==> src/rtl/trip_latch_controller_pkg.sv <==
// Shared types for the trip latch controller: self-test FSM states and
// the channel-index width helper used by the interface and the top.
package trip_latch_controller_pkg;

  typedef enum logic [2:0] {
    ST_IDLE,
    ST_INJECT,
    ST_RELEASE,
    ST_NEXT,
    ST_DONE,
    ST_FAIL
  } state_t;

  function automatic int ch_w(input int n);
    return (n > 1) ? $clog2(n) : 1;
  endfunction

endpackage

==> src/rtl/trip_latch_controller_if.sv <==
// Channel fault/readback inputs and trip/alarm/self-test outputs of the trip
// latch controller; master drives the fault side, slave is the controller.
interface trip_latch_controller_if #(
  parameter int N_CH = 4
);
  import trip_latch_controller_pkg::*;

  localparam int CHW = ch_w(N_CH);

  logic [N_CH-1:0] fault_in;
  logic [N_CH-1:0] la_fb;
  logic            ack_req;
  logic            test_start;
  logic            test_en;
  logic [N_CH-1:0] trip;
  logic [N_CH-1:0] la_test;
  logic            alarm;
  logic            test_busy;
  logic            test_pass;
  logic            test_fail;
  logic [CHW-1:0]  test_fail_ch;
  logic            ack_done;

  modport master (
    output fault_in, la_fb, ack_req, test_start, test_en,
    input  trip, la_test, alarm, test_busy, test_pass, test_fail,
           test_fail_ch, ack_done
  );

  modport slave (
    input  fault_in, la_fb, ack_req, test_start, test_en,
    output trip, la_test, alarm, test_busy, test_pass, test_fail,
           test_fail_ch, ack_done
  );

endinterface

==> src/rtl/trip_latch_controller_chan_latch.sv <==
// One held trip: a live fault sets it, ack clears it only once the fault is gone.
// One cycle fault-to-trip; no flow control.
module trip_latch_controller_chan_latch (
  input  logic clk,
  input  logic reset,
  input  logic fault,
  input  logic clr,
  output logic trip
);

  always_ff @(posedge clk or posedge reset) begin
    if (reset)      trip <= 1'b0;
    else if (fault) trip <= 1'b1;
    else if (clr)   trip <= 1'b0;
  end

endmodule

==> src/rtl/trip_latch_controller.sv <==
// Trip latches, OR'd alarm and channel-by-channel alarm-path self-test.
// Trip 1 cycle after fault; alarm combinational from registered state; no backpressure.
module trip_latch_controller
  import trip_latch_controller_pkg::*;
#(
  parameter int N_CH        = 4,
  parameter int TEST_PERIOD = 1000,
  parameter int RESP_WIN    = 4
) (
  input  logic                    clk,
  input  logic                    reset,
  trip_latch_controller_if.slave  bus
);

  localparam int CHW = ch_w(N_CH);
  localparam int WW  = $clog2(RESP_WIN + 1);
  localparam int PW  = $clog2(TEST_PERIOD);
  localparam logic [N_CH-1:0] ONE_HOT0 = 1;

  state_t          state, state_nxt;
  logic [CHW-1:0]  ch, ch_nxt;
  logic [WW-1:0]   win, win_nxt;
  logic [PW-1:0]   per_cnt;
  logic            pending;
  logic            per_wrap;
  logic            launch;
  logic            fail_set;
  logic            fb_ch;
  logic            win_last;
  logic [N_CH-1:0] trip_q;
  logic [N_CH-1:0] la_test_w;

  for (genvar i = 0; i < N_CH; i++) begin : g_ch
    trip_latch_controller_chan_latch u_latch (
      .clk   (clk),
      .reset (reset),
      .fault (bus.fault_in[i]),
      .clr   (bus.ack_req),
      .trip  (trip_q[i])
    );
  end

  assign fb_ch    = bus.la_fb[ch];
  assign win_last = (win == WW'(RESP_WIN - 1));
  // Launch looks at the registered trips, so a same-cycle ack cannot open the gate early.
  assign launch   = (state == ST_IDLE) && (bus.test_start || pending) && (trip_q == '0);
  assign per_wrap = bus.test_en && (per_cnt == PW'(TEST_PERIOD - 1));

  always_comb begin
    state_nxt = state;
    ch_nxt    = ch;
    win_nxt   = win;
    fail_set  = 1'b0;
    case (state)
      ST_IDLE: begin
        if (launch) begin
          state_nxt = ST_INJECT;
          ch_nxt    = '0;
          win_nxt   = '0;
        end
      end
      ST_INJECT: begin
        if (fb_ch) begin
          state_nxt = ST_RELEASE;
          win_nxt   = '0;
        end else if (win_last) begin
          state_nxt = ST_FAIL;
          fail_set  = 1'b1;
        end else begin
          win_nxt = win + 1'b1;
        end
      end
      ST_RELEASE: begin
        // A tripped channel legitimately holds its line high, so the release check is skipped.
        if (trip_q[ch] || !fb_ch) begin
          state_nxt = ST_NEXT;
        end else if (win_last) begin
          state_nxt = ST_FAIL;
          fail_set  = 1'b1;
        end else begin
          win_nxt = win + 1'b1;
        end
      end
      ST_NEXT: begin
        if (ch == CHW'(N_CH - 1)) begin
          state_nxt = ST_DONE;
        end else begin
          state_nxt = ST_INJECT;
          ch_nxt    = ch + 1'b1;
          win_nxt   = '0;
        end
      end
      ST_DONE: state_nxt = ST_IDLE;
      ST_FAIL: state_nxt = ST_IDLE;
      default: state_nxt = ST_IDLE;
    endcase
  end

  always_ff @(posedge clk or posedge reset) begin
    if (reset) begin
      state <= ST_IDLE;
      ch    <= '0;
      win   <= '0;
    end else begin
      state <= state_nxt;
      ch    <= ch_nxt;
      win   <= win_nxt;
    end
  end

  always_ff @(posedge clk or posedge reset) begin
    if (reset) begin
      per_cnt <= '0;
      pending <= 1'b0;
    end else if (!bus.test_en) begin
      per_cnt <= '0;
      pending <= 1'b0;
    end else begin
      per_cnt <= per_wrap ? '0 : per_cnt + 1'b1;
      pending <= per_wrap || (pending && !launch);
    end
  end

  // A new failure takes priority over a same-cycle ack so it is never lost.
  always_ff @(posedge clk or posedge reset) begin
    if (reset) begin
      bus.test_fail    <= 1'b0;
      bus.test_fail_ch <= '0;
      bus.ack_done     <= 1'b0;
    end else begin
      bus.ack_done <= bus.ack_req;
      if (fail_set) begin
        bus.test_fail    <= 1'b1;
        bus.test_fail_ch <= ch;
      end else if (bus.ack_req) begin
        bus.test_fail    <= 1'b0;
        bus.test_fail_ch <= '0;
      end
    end
  end

  assign la_test_w     = (state == ST_INJECT) ? (ONE_HOT0 << ch) : '0;
  assign bus.la_test   = la_test_w;
  assign bus.trip      = trip_q;
  assign bus.alarm     = (|trip_q) || (|la_test_w);
  assign bus.test_busy = (state == ST_INJECT) || (state == ST_RELEASE) || (state == ST_NEXT);
  assign bus.test_pass = (state == ST_DONE);

endmodule
==> src/flat_wrapper.sv <==
// flat-port wrapper written by rule: the top's interface ports become plain ports
module trip_latch_controller_flat import trip_latch_controller_pkg::*;
#(
  parameter int N_CH        = 4,
  parameter int TEST_PERIOD = 1000,
  parameter int RESP_WIN    = 4
)
  (clk, reset, bus_fault_in, bus_la_fb, bus_ack_req, bus_test_start, bus_test_en, bus_trip, bus_la_test, bus_alarm, bus_test_busy, bus_test_pass, bus_test_fail, bus_test_fail_ch, bus_ack_done);
  trip_latch_controller_if #(.N_CH(N_CH)) bus_i ();
  input  logic clk;
  input  logic reset;
  input wire logic [$bits(bus_i.fault_in)-1:0] bus_fault_in;
  input wire logic [$bits(bus_i.la_fb)-1:0] bus_la_fb;
  input wire logic [$bits(bus_i.ack_req)-1:0] bus_ack_req;
  input wire logic [$bits(bus_i.test_start)-1:0] bus_test_start;
  input wire logic [$bits(bus_i.test_en)-1:0] bus_test_en;
  output wire logic [$bits(bus_i.trip)-1:0] bus_trip;
  output wire logic [$bits(bus_i.la_test)-1:0] bus_la_test;
  output wire logic [$bits(bus_i.alarm)-1:0] bus_alarm;
  output wire logic [$bits(bus_i.test_busy)-1:0] bus_test_busy;
  output wire logic [$bits(bus_i.test_pass)-1:0] bus_test_pass;
  output wire logic [$bits(bus_i.test_fail)-1:0] bus_test_fail;
  output wire logic [$bits(bus_i.test_fail_ch)-1:0] bus_test_fail_ch;
  output wire logic [$bits(bus_i.ack_done)-1:0] bus_ack_done;
  assign bus_i.fault_in = bus_fault_in;
  assign bus_i.la_fb = bus_la_fb;
  assign bus_i.ack_req = bus_ack_req;
  assign bus_i.test_start = bus_test_start;
  assign bus_i.test_en = bus_test_en;
  assign bus_trip = bus_i.trip;
  assign bus_la_test = bus_i.la_test;
  assign bus_alarm = bus_i.alarm;
  assign bus_test_busy = bus_i.test_busy;
  assign bus_test_pass = bus_i.test_pass;
  assign bus_test_fail = bus_i.test_fail;
  assign bus_test_fail_ch = bus_i.test_fail_ch;
  assign bus_ack_done = bus_i.ack_done;
  trip_latch_controller #(.N_CH(N_CH), .TEST_PERIOD(TEST_PERIOD), .RESP_WIN(RESP_WIN)) u_core (.clk(clk), .reset(reset), .bus(bus_i));
endmodule
==> config.mk <==
export PLATFORM = asap7
export DESIGN_NAME = trip_latch_controller_flat
export DESIGN_NICKNAME = d
export VERILOG_FILES = /design/src/rtl/trip_latch_controller_pkg.sv /design/src/rtl/trip_latch_controller_if.sv /design/src/rtl/trip_latch_controller_chan_latch.sv /design/src/rtl/trip_latch_controller.sv /design/src/flat_wrapper.sv
export SDC_FILE = /design/constraint.sdc
export NUM_CORES = 1
export LEC_CHECK = 0
export ABC_CLOCK_PERIOD_IN_PS = 460
export BUFFER_PORTS_ARGS = -buffer_cell BUFx2_ASAP7_75t_R
export CAP_MARGIN = 20
export CORE_MARGIN = 1
export CORE_UTILIZATION = 60
export CORNER = TC
export CTS_CLUSTER_DIAMETER = 10
export CTS_CLUSTER_SIZE = 16
export DETAILED_ROUTE_END_ITERATION = 8
export GPL_ROUTABILITY_DRIVEN = 0
export MAX_ROUTING_LAYER = M5
export PLACE_DENSITY = 0.85
export SKIP_LAST_GASP = 1
export SYNTH_ARGS = -nofsm -noshare
export SYNTH_HDL_FRONTEND = slang
export SYNTH_SLANG_ARGS = --single-unit
==> constraint.sdc <==
# times in ps, capacitances in fF
create_clock -name clk -period 460 [get_ports clk]
set_clock_uncertainty 5 [all_clocks]
set_input_delay 92 -clock clk [delete_from_list [all_inputs] [get_ports clk]]
set_output_delay 92 -clock clk [all_outputs]
set_load 10 [all_outputs]
# ---- Word-level counts from Yosys, hierarchy flattened
# Cells that the tools add are included.
dict set report word_totals {
  regBits 27
  word_cells 87
  inputBits 13
  out_inout_bits 15
}
dict set report classes {
  n_lt_le_gt_ge 1
  addsub 3
  eq_ne 10
  n_reduce_logical 25
  mux 35
  shift 1
}
# cell n
set op_table {}
lappend op_table {{3-bit 2-to-1 mux} 10}
lappend op_table {{3-bit one-hot mux with 4 select lines} 2}
lappend op_table {{10-bit 2-to-1 mux} 2}
lappend op_table {{1-bit 2-to-1 mux} 12}
lappend op_table {{2-bit nonzero test} 6}
lappend op_table {{10-bit by 1-bit adder with 10-bit output, second input constant} 1}
lappend op_table {{10-bit equality test, second input constant} 1}
lappend op_table {{3-bit by 2-bit equality test with 1-bit output, second input constant} 3}
lappend op_table {{2-bit 2-to-1 mux} 4}
lappend op_table {{4-bit OR reduction} 2}
lappend op_table {{1-bit logical OR} 6}
lappend op_table {{1-bit binary-select mux with 2-bit select} 2}
lappend op_table {{1-bit logical AND} 4}
lappend op_table {{4-bit zero test} 1}
lappend op_table {{4-bit 2-to-1 mux} 1}
lappend op_table {{2-bit != test, second input constant} 2}
lappend op_table {{2-bit one-hot mux with 2 select lines} 1}
lappend op_table {{4-bit AND reduction} 1}
lappend op_table {{4-bit nonzero test} 1}
lappend op_table {{1-bit by 2-bit << shifter with 4-bit output, first input constant} 1}
lappend op_table {{3-bit by 1-bit adder with 3-bit output, second input constant} 1}
lappend op_table {{3-bit by 1-bit equality test with 1-bit output, second input constant} 1}
lappend op_table {{3-bit equality test, second input constant} 1}
lappend op_table {{3-bit zero test} 1}
lappend op_table {{other kinds (7)} 8}

# ---- Logic depth before layout (Yosys ltp)
# Gate-level depths: netlist (run 1).
dict set report depth {
  ltp_word 7
  depth_mapped 7
  ltp_nobuf 6
}

# ---- By module
# A second synthesis (run 1) with hierarchy kept.
dict set report hier_totals {
  cells_unflattened 164
  hier_area_um2 22.162
}
# module n_inst area_per_inst_um2 seq_area_each_um2 cells_each
set by_module_without_submodules {}
lappend by_module_without_submodules {trip_latch_controller 1 19.421 8.719 140}
lappend by_module_without_submodules {trip_latch_controller_chan_latch 4 0.685 0.379 6}

# ---- Worst setup path after synthesis (run 1)
# OpenSTA, ideal clock, no wires.
dict set report synth_timing {
  path_kind {register to output}
  startpoint {reg u_core.state[0]}
  endpoint {out bus_alarm}
  path_slack_ps 149.9
  t_required_ps 363.0
  path_buffers 0
  arrival_time_ps 213.1
  stages_incl_launch_ff 4
  cell_sequence {DFFASRHQNx1 INVx1 AND3x1 OR5x1}
}
dict set report synth_between {
  elab_chain_len 4
}
# element line
set synth_rtl {}
lappend synth_rtl {{from (decl)} trip_latch_controller.sv:20} ;# state_t state, state_nxt;
lappend synth_rtl {{from (signal assigned)} trip_latch_controller.sv:105} ;# state <= state_nxt;
lappend synth_rtl {{3-bit by 1-bit equality test with 1-bit output} trip_latch_controller.sv:142} ;# assign la_test_w = (state == ST_INJECT) ? (ONE_HOT0 << ch) : '0;
lappend synth_rtl {{4-bit 2-to-1 mux} trip_latch_controller.sv:142}
lappend synth_rtl {{4-bit OR reduction} trip_latch_controller.sv:145} ;# assign bus.alarm = (|trip_q) || (|la_test_w);
lappend synth_rtl {{1-bit logical OR} trip_latch_controller.sv:145}
lappend synth_rtl {{to (decl)} flat_wrapper.sv:19} ;# output wire logic [$bits(bus_i.alarm)-1:0] bus_alarm;
# No other way between the ends.

# ---- Worst setup path after layout (run 1)
# Ends and elaborated chain as after synthesis.

==> results.cfg, run 1 <==
[outcome]
status = complete, no violations

[sta]
period_needed_ps = 384
hold_viol = 0
rsz0062_at_grt = false
worst_slew_pin_slew_ps = 222
post-route-period-util_pct = 83.5
relSlewSlack_pct = 30.5
drv_slew = 0
tns_ps = 0
setup_viol = 0
timing.fmax_ghz = 2.60

[clock_network]
postCtsHoldBufs = 0
cts_sinks = 27
cts_root_buf = BUFx2
clock_path_buffers = 2
htree_levels = 1
insertion_delay_ps = 51
cts_tree = built
cts_setup_buffers = 0
cts_made_buffers = 3
clk_pin_slew_ps = 47
cts_resized = 0

[critical_path]
critical_path_class = reg -> out
critPathTopFamily = simple AND/OR/NAND/NOR gates
worstReg2RegEnd = u_core.win[1]
cp.arrival_ps = 287
crit_chain = INVx1 > AND3x1 > OR5x1 > BUFx2
reg2reg_slack_ps = 127
max_stage_delay_ps = 86
worstPathRequired_ps = 363
critPathLaunchType = flip-flop
r2r_cells = 6
crit_buf_inv = 2
path_max_fanout = 7
worst_path_max_delay_cell = DFFASRHQNx1
r2r_start = u_core.ch[1]
cp-end-kind = output pin

[worst_hold_path]
hold_path.startpoint = bus_ack_req
hp-class = in -> reg
holdPathEnd = u_core.bus.ack_done
min_path_cells = 1

[routing]
drt_iter0_markers = 60
vias = 1539
drtPass1Iterations = 2
final_antenna_net_count = 0
drc = 0
viasPerCell = 6.21
finalWirelength_um = 376
wl_per_cell_um = 1.52

[synthesis]
yosys_warnings = 1
ys_types = 28
synth.cell_area_um2 = 21.9
synth_compound_area_share_pct = 18.0
synth_xor_area_share_pct = 2.20
synth_fa_ha_area_share_pct = 0
synth_comb_area_leader = simple AND/OR/NAND/NOR gates
ys_async_sr_fraction_pct = 100
ys_ff_latch = 27
synthFlopType = DFFASRHQNx1
synthCells = 155
syn_area_per_cell_um2 = 0.141
yosysSeqAreaShare_pct = 46.7
synthSimpleGateAreaFrac_pct = 24.1

[floorplanning]
die_area_um2 = 64.7
die_w_um = 8.04
die_h_um = 8.04
coreArea_um2 = 35.6
rows = 22
ios = 28
initial_core_util_pct = 61.5

[power]
p_per_area_nw_per_um2 = 9530
power.leakage_nw = 16.9
ir_worst_vdd_mv = 2.24

[cells_and_area]
num-fill-cells = 186
num_antenna_cells = 0
areaGrowthSynthToFinish_pct = 17.2
fin_nets = 218
layout-drive-gt1-share_pct = 28.4
fin_util_pct = 72.1

[grt]
grt_max_degree = 28
track_usage_pct = 9.61
grt_pass1_wl_um = 630
first_global_vias = 1414
grt_overflow = 0

[run]
cap_violations = 0

[placed_design]
dp_hpwl_um = 299
io_buffers = 27
[flip-flops by register name (all words and copies together), names as in the netlist]
signal                    cells
u_core.state                  3
u_core.bus.ack_done           1
u_core.bus.test_fail_ch       2
u_core.per_cnt               10
u_core.bus.test_fail          1
u_core.g_ch.u_latch.trip      4
u_core.ch                     2
u_core.win                    3
u_core.pending                1
[synth_stat cells (2+ instances only)]
library cell | count | share of area, %
OR5x1 | 4 | 2.1
OR4x1 | 3 | 1.4
XOR2x2 | 2 | 1.5
NAND2x1 | 12 | 4.8
INVx1 | 23 | 4.6
OR3x1 | 5 | 2.0
OA21x2 | 7 | 3.3
AND2x2 | 6 | 2.4
BUFx2 | 5 | 1.7
NOR2x1 | 4 | 1.6
AO21x1 | 14 | 5.6
DFFASRHQNx1 | 27 | 47
AND3x1 | 15 | 6.0
AOI21x1 | 2 | 1.1
AND2x4 | 2 | 1.3
OR2x2 | 2 | 0.80
OAI21x1 | 6 | 3.2
BUFx6f | 2 | 1.3
OA211x2 | 5 | 2.7
[power by group]
| group | switching (mW) | internal [mW] | leakage, nW |
|---|---|---|---|
| logic | 0.0751 | 0.0546 | 12.3 |
| clock network | 0.0212 | 0.00791 | 0.307 |
| registers | 0.0207 | 0.0652 | 4.31 |
| total | 0.117 | 0.128 | 16.9 |
[cell usage in the layout, fill, tap and decap left out, types with 2 or more instances in the layout]
cell | Yosys | routed
OR5x1 | 4 | 4
TIEHIx1 | 1 | 27
BUFx2 | 5 | 30
OA211x2 | 5 | 5
OAI21x1 | 6 | 6
INVx1 | 23 | 23
NAND2x1 | 12 | 12
OA21x2 | 7 | 7
AND2x2 | 6 | 6
NOR2x1 | 4 | 4
OR3x1 | 5 | 5
OR4x1 | 3 | 3
AND3x1 | 15 | 15
XOR2x2 | 2 | 2
DFFASRHQNx1 | 27 | 27
AND2x4 | 2 | 2
AOI21x1 | 2 | 2
AO21x1 | 14 | 14
OR2x2 | 2 | 2
[through the flow]
step / instance area (um^2) / std cells / total power [mW] / hold WS, ps / setup slack, ps
detailed placement: 25.4 / 244 / 0.216 / 66.0 / 140
global route: 25.7 / 248 / 0.252 / 24.3 / 68.0
CTS: 25.7 / 248 / 0.245 / 28.2 / 77.4
global placement: 25.4 / 244 / 0.214 / 65.3 / 143
floorplan: 23.0 / 181 / 0.210 / 63.2 / 150
finish: 25.7 / 248 / 0.245 / 27.9 / 76.1
[final cells by class]
type | instances | area (um^2) | share of cell area, %
clock buffer | 3 | 0.219 | 0.852
clock inverter | 1 | 0.0875 | 0.341
inverter | 23 | 1.01 | 3.92
multi-input combinational | 96 | 9.70 | 37.8
sequential | 27 | 10.2 | 39.9
tap | 44 | 1.28 | 5.00
tie | 27 | 1.18 | 4.60
timing repair buffer | 27 | 1.97 | 7.67
[logic make-up after synthesis]
kind of cell / after synthesis
compound gates: 37
xor+xnor: 3
buf+inv: 31
flops: 27
other cells: 1
simple gates: 56
[how the worst max path moves through the flow]
stage / startpoint / endpoint / cells past startpoint
after floorplan: u_core.state[0] / bus_alarm / 3
after global placement: u_core.ch[1] / u_core.win[1] / 6
after detailed placement: u_core.ch[1] / u_core.win[1] / 6
after CTS: u_core.state[0] / bus_alarm / 4
after global routing: u_core.state[0] / bus_alarm / 4
final: u_core.state[0] / bus_alarm / 4
[metal layers]
layer / global-route usage (%) / up-vias / wire length, um
M1: - / 592 / -
M2: 15.1 / 826 / 129
M3: 15.3 / 104 / 191
M4: 2.58 / 17 / 39
M5: 3.04 / 0 / 16
M6: - / 0 / 0
M7: - / - / 0
Power figures use the tool's default switching activity.
==> inputs of run 2 (changes only) <==
Settings changed: ABC_CLOCK_PERIOD_IN_PS 460 to 373, CORE_UTILIZATION 60 to 56, PLACE_DENSITY 0.85 to 0.8.
Clock period 460 ps to 373 ps, I/O delays scaled along.
==> run 2 against run 1 <==
Against the previous run:
- sequential power up 20%
- total power is 26% higher
- setup slack lost 62 ps
- non-clock buffer count is 4 higher
- clock power up 24%
- die area rose by 5.3%
==> results.cfg, run 2 (synthesis gave the netlist of run 1 again) <==
[clock_network]
cts_resized = 0
cts_sinks = 27
cts_root_buf = BUFx2
clock_path_buffers = 2
insertion_delay_ps = 51
cts_made_buffers = 3
cts_tree = built
clk_pin_slew_ps = 47
htree_levels = 1

[cells_and_area]
final_cell_mix = BUFx2 (30), DFFASRHQNx1 (27), TIEHIx1 (27), INVx1 (23), AND3x1 (15)
area.sequential_um2 = 10.2
areaGrowthSynthToFinish_pct = 18.8
fin_nets = 222
reg.largest.list = u_core.per_cnt: 10 flops, u_core.g_ch.u_latch.trip: 4 flops
fin_area_um2 = 26.0
final_common_cell = BUFx2
largest_register_ffs = 10
largest-register = u_core.per_cnt
num_antenna_cells = 0
multi_input_area_um2 = 9.70
fin_cells = 252
fin_util_pct = 70.6
layout-drive-gt1-share_pct = 29.8
num-fill-cells = 220

[floorplanning]
ios = 28
rows = 22
die_area_um2 = 68.1
coreArea_um2 = 36.9
initial_core_util_pct = 59.4
die_h_um = 8.25
die_w_um = 8.25

[grt]
grt_pass1_wl_um = 612
first_global_vias = 1415
track_usage_pct = 9.15
grt_overflow = 0
grt_max_degree = 28

[sta]
timing.fmax_ghz = 2.78
period_needed_ps = 359
hold_viol = 0
relSlewSlack_pct = 30.7
drv_slew = 0
tns_ps = 0
rsz0062_at_grt = false
post-route-period-util_pct = 96.3
setup_viol = 0
fin_hold_ws_ps = 11.3
worst_slew_pin_slew_ps = 222

[power]
ir_worst_vdd_mv = 3.36
power.leakage_nw = 17.4
p_per_area_nw_per_um2 = 11900

[placed_design]
place_area_um2 = 25.5
placed_cells = 245
dp_hpwl_um = 298
io_buffers = 27

[run]
cap_violations = 0

[critical_path]
crit_start = u_core.ch[1]
crit_chain = BUFx3 > INVx1 > AND3x1 > BUFx2
max_stage_delay_ps = 101
cp.arrival_ps = 280
critPathLaunchType = flip-flop
critical_path_class = reg -> out
cp-end-kind = output pin
crit_buf_inv = 3
critPathTopFamily = flip-flops
worstPathRequired_ps = 293
path_max_fanout = 10
r2r_start = u_core.ch[0]
worst_path_max_delay_cell = DFFASRHQNx1

[routing]
drc = 0
finalWirelength_um = 372
drtPass1Iterations = 2
final_antenna_net_count = 0
drt_iter0_markers = 22
viasPerCell = 6.02
vias = 1516
wl_per_cell_um = 1.48

[worst_hold_path]
hp-class = in -> reg
hold_path.startpoint = bus_ack_req

[outcome]
status = complete, no violations
==> run 2: area by class of cell <==
| class | instances | share of cell area (%) |
|---|---|---|
| sequential | 27 | 39.3 |
| multi-input combinational | 96 | 37.3 |
| timing repair buffer | 31 | 8.91 |
| tap | 44 | 4.93 |
| tie | 27 | 4.54 |
| inverter | 23 | 3.87 |
| clock buffer | 3 | 0.840 |
| clock inverter | 1 | 0.336 |
==> run 2: what timing repair did <==
action                                  CTS  global route
hold buffers                              0             0
endpoints found under the setup margin    0             1
hold endpoints to repair                  0             0
setup buffers                             0             3
==> run 2: per-layer routing <==
metal	track usage, %	vias to the layer above	wire length [um]
M6	-	0	0
M3	14.0	79	188
M1	-	600	-
M7	-	-	0
M5	2.26	0	11
M2	15.8	823	142
M4	2.27	14	30
==> run 2: report_power, final <==
group	switching, mW	internal (mW)	total, mW
Sequential	0.0225	0.0804	0.103
Clock	0.0262	0.00977	0.0360
Combinational	0.0966	0.0735	0.170
Total	0.145	0.164	0.309
==> run 2: path summary, 6_finish.rpt <==
check / cells past startpoint / slack, ps / to
setup / recovery: 4 / 14 / bus_la_test[2]
hold / removal: 1 / 11 / u_core.bus.ack_done
setup reg to reg: 6 / 51 / u_core.win[1]
hold reg to reg: 2 / 62 / u_core.pending
max in group asynchronous: 2 / 257 / u_core.bus.test_fail_ch[0]
min in group asynchronous: 2 / 66 / u_core.win[1]
==> run 2: metrics by stage <==
step / power, mW / worst slack, ps
2_1_floorplan: 0.259 / 66.8
3_3_place_gp: 0.266 / 63.6
3_5_place_dp: 0.268 / 56.6
4_1_cts: 0.303 / 4.29
5_1_grt: 0.320 / 4.36
6_report: 0.309 / 13.8
==> run 2: worst register-to-register path, delay by kind of cell (launching register included) <==
kind / cells / stage delay, ps
AOI/OAI and AO/OA: 3 / 117
buffers and inverters: 1 / 28
DFF: 1 / 94
and+or+nand+nor: 2 / 65
==> inputs of run 3 (changes only) <==
--- a/config.mk
+++ b/config.mk
@@ -10,2 +10,3 @@
 export CAP_MARGIN = 20
+export CORE_ASPECT_RATIO = 0.75
 export CORE_MARGIN = 1
@@ -18,3 +19,3 @@
 export MAX_ROUTING_LAYER = M5
-export PLACE_DENSITY = 0.8
+export PLACE_DENSITY = 0.78
 export SKIP_LAST_GASP = 1
--- a/constraint.sdc
+++ b/constraint.sdc
@@ -5,2 +5,2 @@
 set_output_delay 74.6 -clock clk [all_outputs]
-set_load 10 [all_outputs]
+set_load 0.5 [all_outputs]
==> run 3 against run 2 <==
Against the previous run:
- via count is 1.4% higher
- routed wire length rose by 4.6%
- worst hold slack better by 0.40 ps
- sequential share of layout area is 0.63 points higher
- critical path type unchanged
- global-route usage is 0.14 points higher
- non-clock buffer count down 4
- setup slack improved by 9.1 ps
- largest cell class unchanged
- critical path depth is the same
- cell area fell by 1.6%
- combinational power decreased by 24%
==> results.cfg, run 3 (synthesis gave the netlist of run 1 again) <==
[routing]
drtPass1Iterations = 3
finalWirelength_um = 389
drc = 0
m3_length_um = 195
wl_per_cell_um = 1.61
vias = 1537
final_antenna_net_count = 0
viasPerCell = 6.35
wl_m4_um = 33
wl_m2_um = 149
drt_iter0_markers = 22

[cells_and_area]
num_antenna_cells = 0
layout-drive-gt1-share_pct = 28.4
fin_nets = 218
final_cell_mix = BUFx2 (30), DFFASRHQNx1 (27), TIEHIx1 (27), INVx1 (23), AND3x1 (15)
final_common_cell = BUFx2
num-fill-cells = 211
reg.largest.list = u_core.per_cnt: 10 flops, u_core.g_ch.u_latch.trip: 4 flops
largest-register = u_core.per_cnt
areaGrowthSynthToFinish_pct = 17.0
largest_register_ffs = 10

[critical_path]
worstReg2RegEnd = u_core.win[1]
cp.arrival_ps = 270
worst_path_max_delay_cell = DFFASRHQNx1
critPathLaunchType = flip-flop
r2r_start = u_core.ch[1]
critical_path_class = reg -> out
worstPathRequired_ps = 293
reg2reg_slack_ps = 41
crit_end = bus_alarm
r2r_cells = 6
cp-end-kind = output pin
max_stage_delay_ps = 86
crit_start = u_core.state[0]
crit_chain = INVx1 > AND3x1 > OR5x1 > BUFx2
path_max_fanout = 7

[power]
p_per_area_nw_per_um2 = 10900
ir_worst_vdd_mv = 2.84
power.leakage_nw = 17.1

[grt]
grt_max_degree = 28
grt_pass1_wl_um = 647
track_usage_pct = 9.30
grt_overflow = 0
first_global_vias = 1453

[floorplanning]
die_area_um2 = 68.4
die_h_um = 7.42
die_w_um = 9.22
coreArea_um2 = 36.8
rows = 19
initial_core_util_pct = 59.4
ios = 28

[clock_network]
insertion_delay_ps = 51
cts_setup_buffers = 0
clock_path_buffers = 2
cts_resized = 0
htree_levels = 1
postCtsHoldBufs = 0
cts_tree = built
cts_root_buf = BUFx2
clk_pin_slew_ps = 44
cts_made_buffers = 3
cts_sinks = 27

[sta]
period_needed_ps = 350
worst_slew_pin_slew_ps = 226
fin_ws_ps = 22.9
drv_slew = 0
tns_ps = 0
hold_viol = 0
setup_viol = 0
timing.fmax_ghz = 2.86
post-route-period-util_pct = 93.9
rsz0062_at_grt = false
relSlewSlack_pct = 29.4

[run]
cap_violations = 0

[worst_hold_path]
hp-class = in -> reg

[placed_design]
dp_hpwl_um = 307
io_buffers = 27
preCtsSetupSlack_ps = 47.7

[outcome]
status = complete, no violations
==> run 3: cell count changes in the layout (fill, tap and decap cells not counted) <==
| cell | previous run | this run |
|---|---|---|
| BUFx10 | 0 | 1 |
| BUFx3 | 4 | 0 |
| INVx4 | 1 | 0 |
==> run 3: how the worst min path moves through the flow <==
stage | from | end | slack [ps] | cells after the start
final | bus_ack_req | u_core.bus.ack_done | 12 | 1
after global routing | bus_ack_req | u_core.bus.ack_done | 9 | 1
after CTS | bus_ack_req | u_core.bus.ack_done | 11 | 1
after detailed placement | u_core.pending | u_core.pending | 66 | 2
after global placement | u_core.bus.test_fail | u_core.bus.test_fail | 65 | 2
after floorplan | bus_ack_req | u_core.bus.ack_done | 59 | 0
==> run 3: layer usage <==
metal	track usage (%)	share of wire [%]	vias to the layer above
M1	-	-	592
M2	15.9	38	833
M3	14.6	50	94
M4	2.89	8.5	18
M5	1.30	2.8	0
M6	-	0	0
M7	-	0	-
==> run 3: critical path: cells and delay by family, from the launching register on <==
kind	cells	cell delay, ps
buf+inv	2	43
flops	1	86
simple gates	2	89
==> run 3: where the power goes <==
| part | switching (mW) | leakage (nW) | internal (mW) | total (mW) |
|---|---|---|---|---|
| Sequential | 0.0256 | 4.31 | 0.0804 | 0.106 |
| Clock | 0.0249 | 0.512 | 0.0196 | 0.0445 |
| Combinational | 0.0621 | 12.3 | 0.0668 | 0.129 |
| Total | 0.113 | 17.1 | 0.167 | 0.279 |
==> run 3: per-stage QoR <==
step,util (%),hold WS (ps),area (um^2),power [mW],instances
6_report,69.5,11.7,25.6,0.279,242
2_1_floorplan,-,59.2,23.0,0.227,181
5_1_grt,69.5,8.92,25.6,0.289,242
3_3_place_gp,68.4,65.3,25.2,0.233,238
3_5_place_dp,68.4,66.1,25.2,0.236,238
4_1_cts,69.5,10.6,25.6,0.279,242
==> run 3: cell type report <==
| class | count | area, um^2 | area share [%] |
|---|---|---|---|
| clock buffer | 4 | 0.423 | 1.65 |
| inverter | 23 | 1.01 | 3.93 |
| multi-input combinational | 96 | 9.70 | 37.8 |
| sequential | 27 | 10.2 | 40.0 |
| tap | 38 | 1.11 | 4.33 |
| tie | 27 | 1.18 | 4.61 |
| timing repair buffer | 27 | 1.97 | 7.68 |
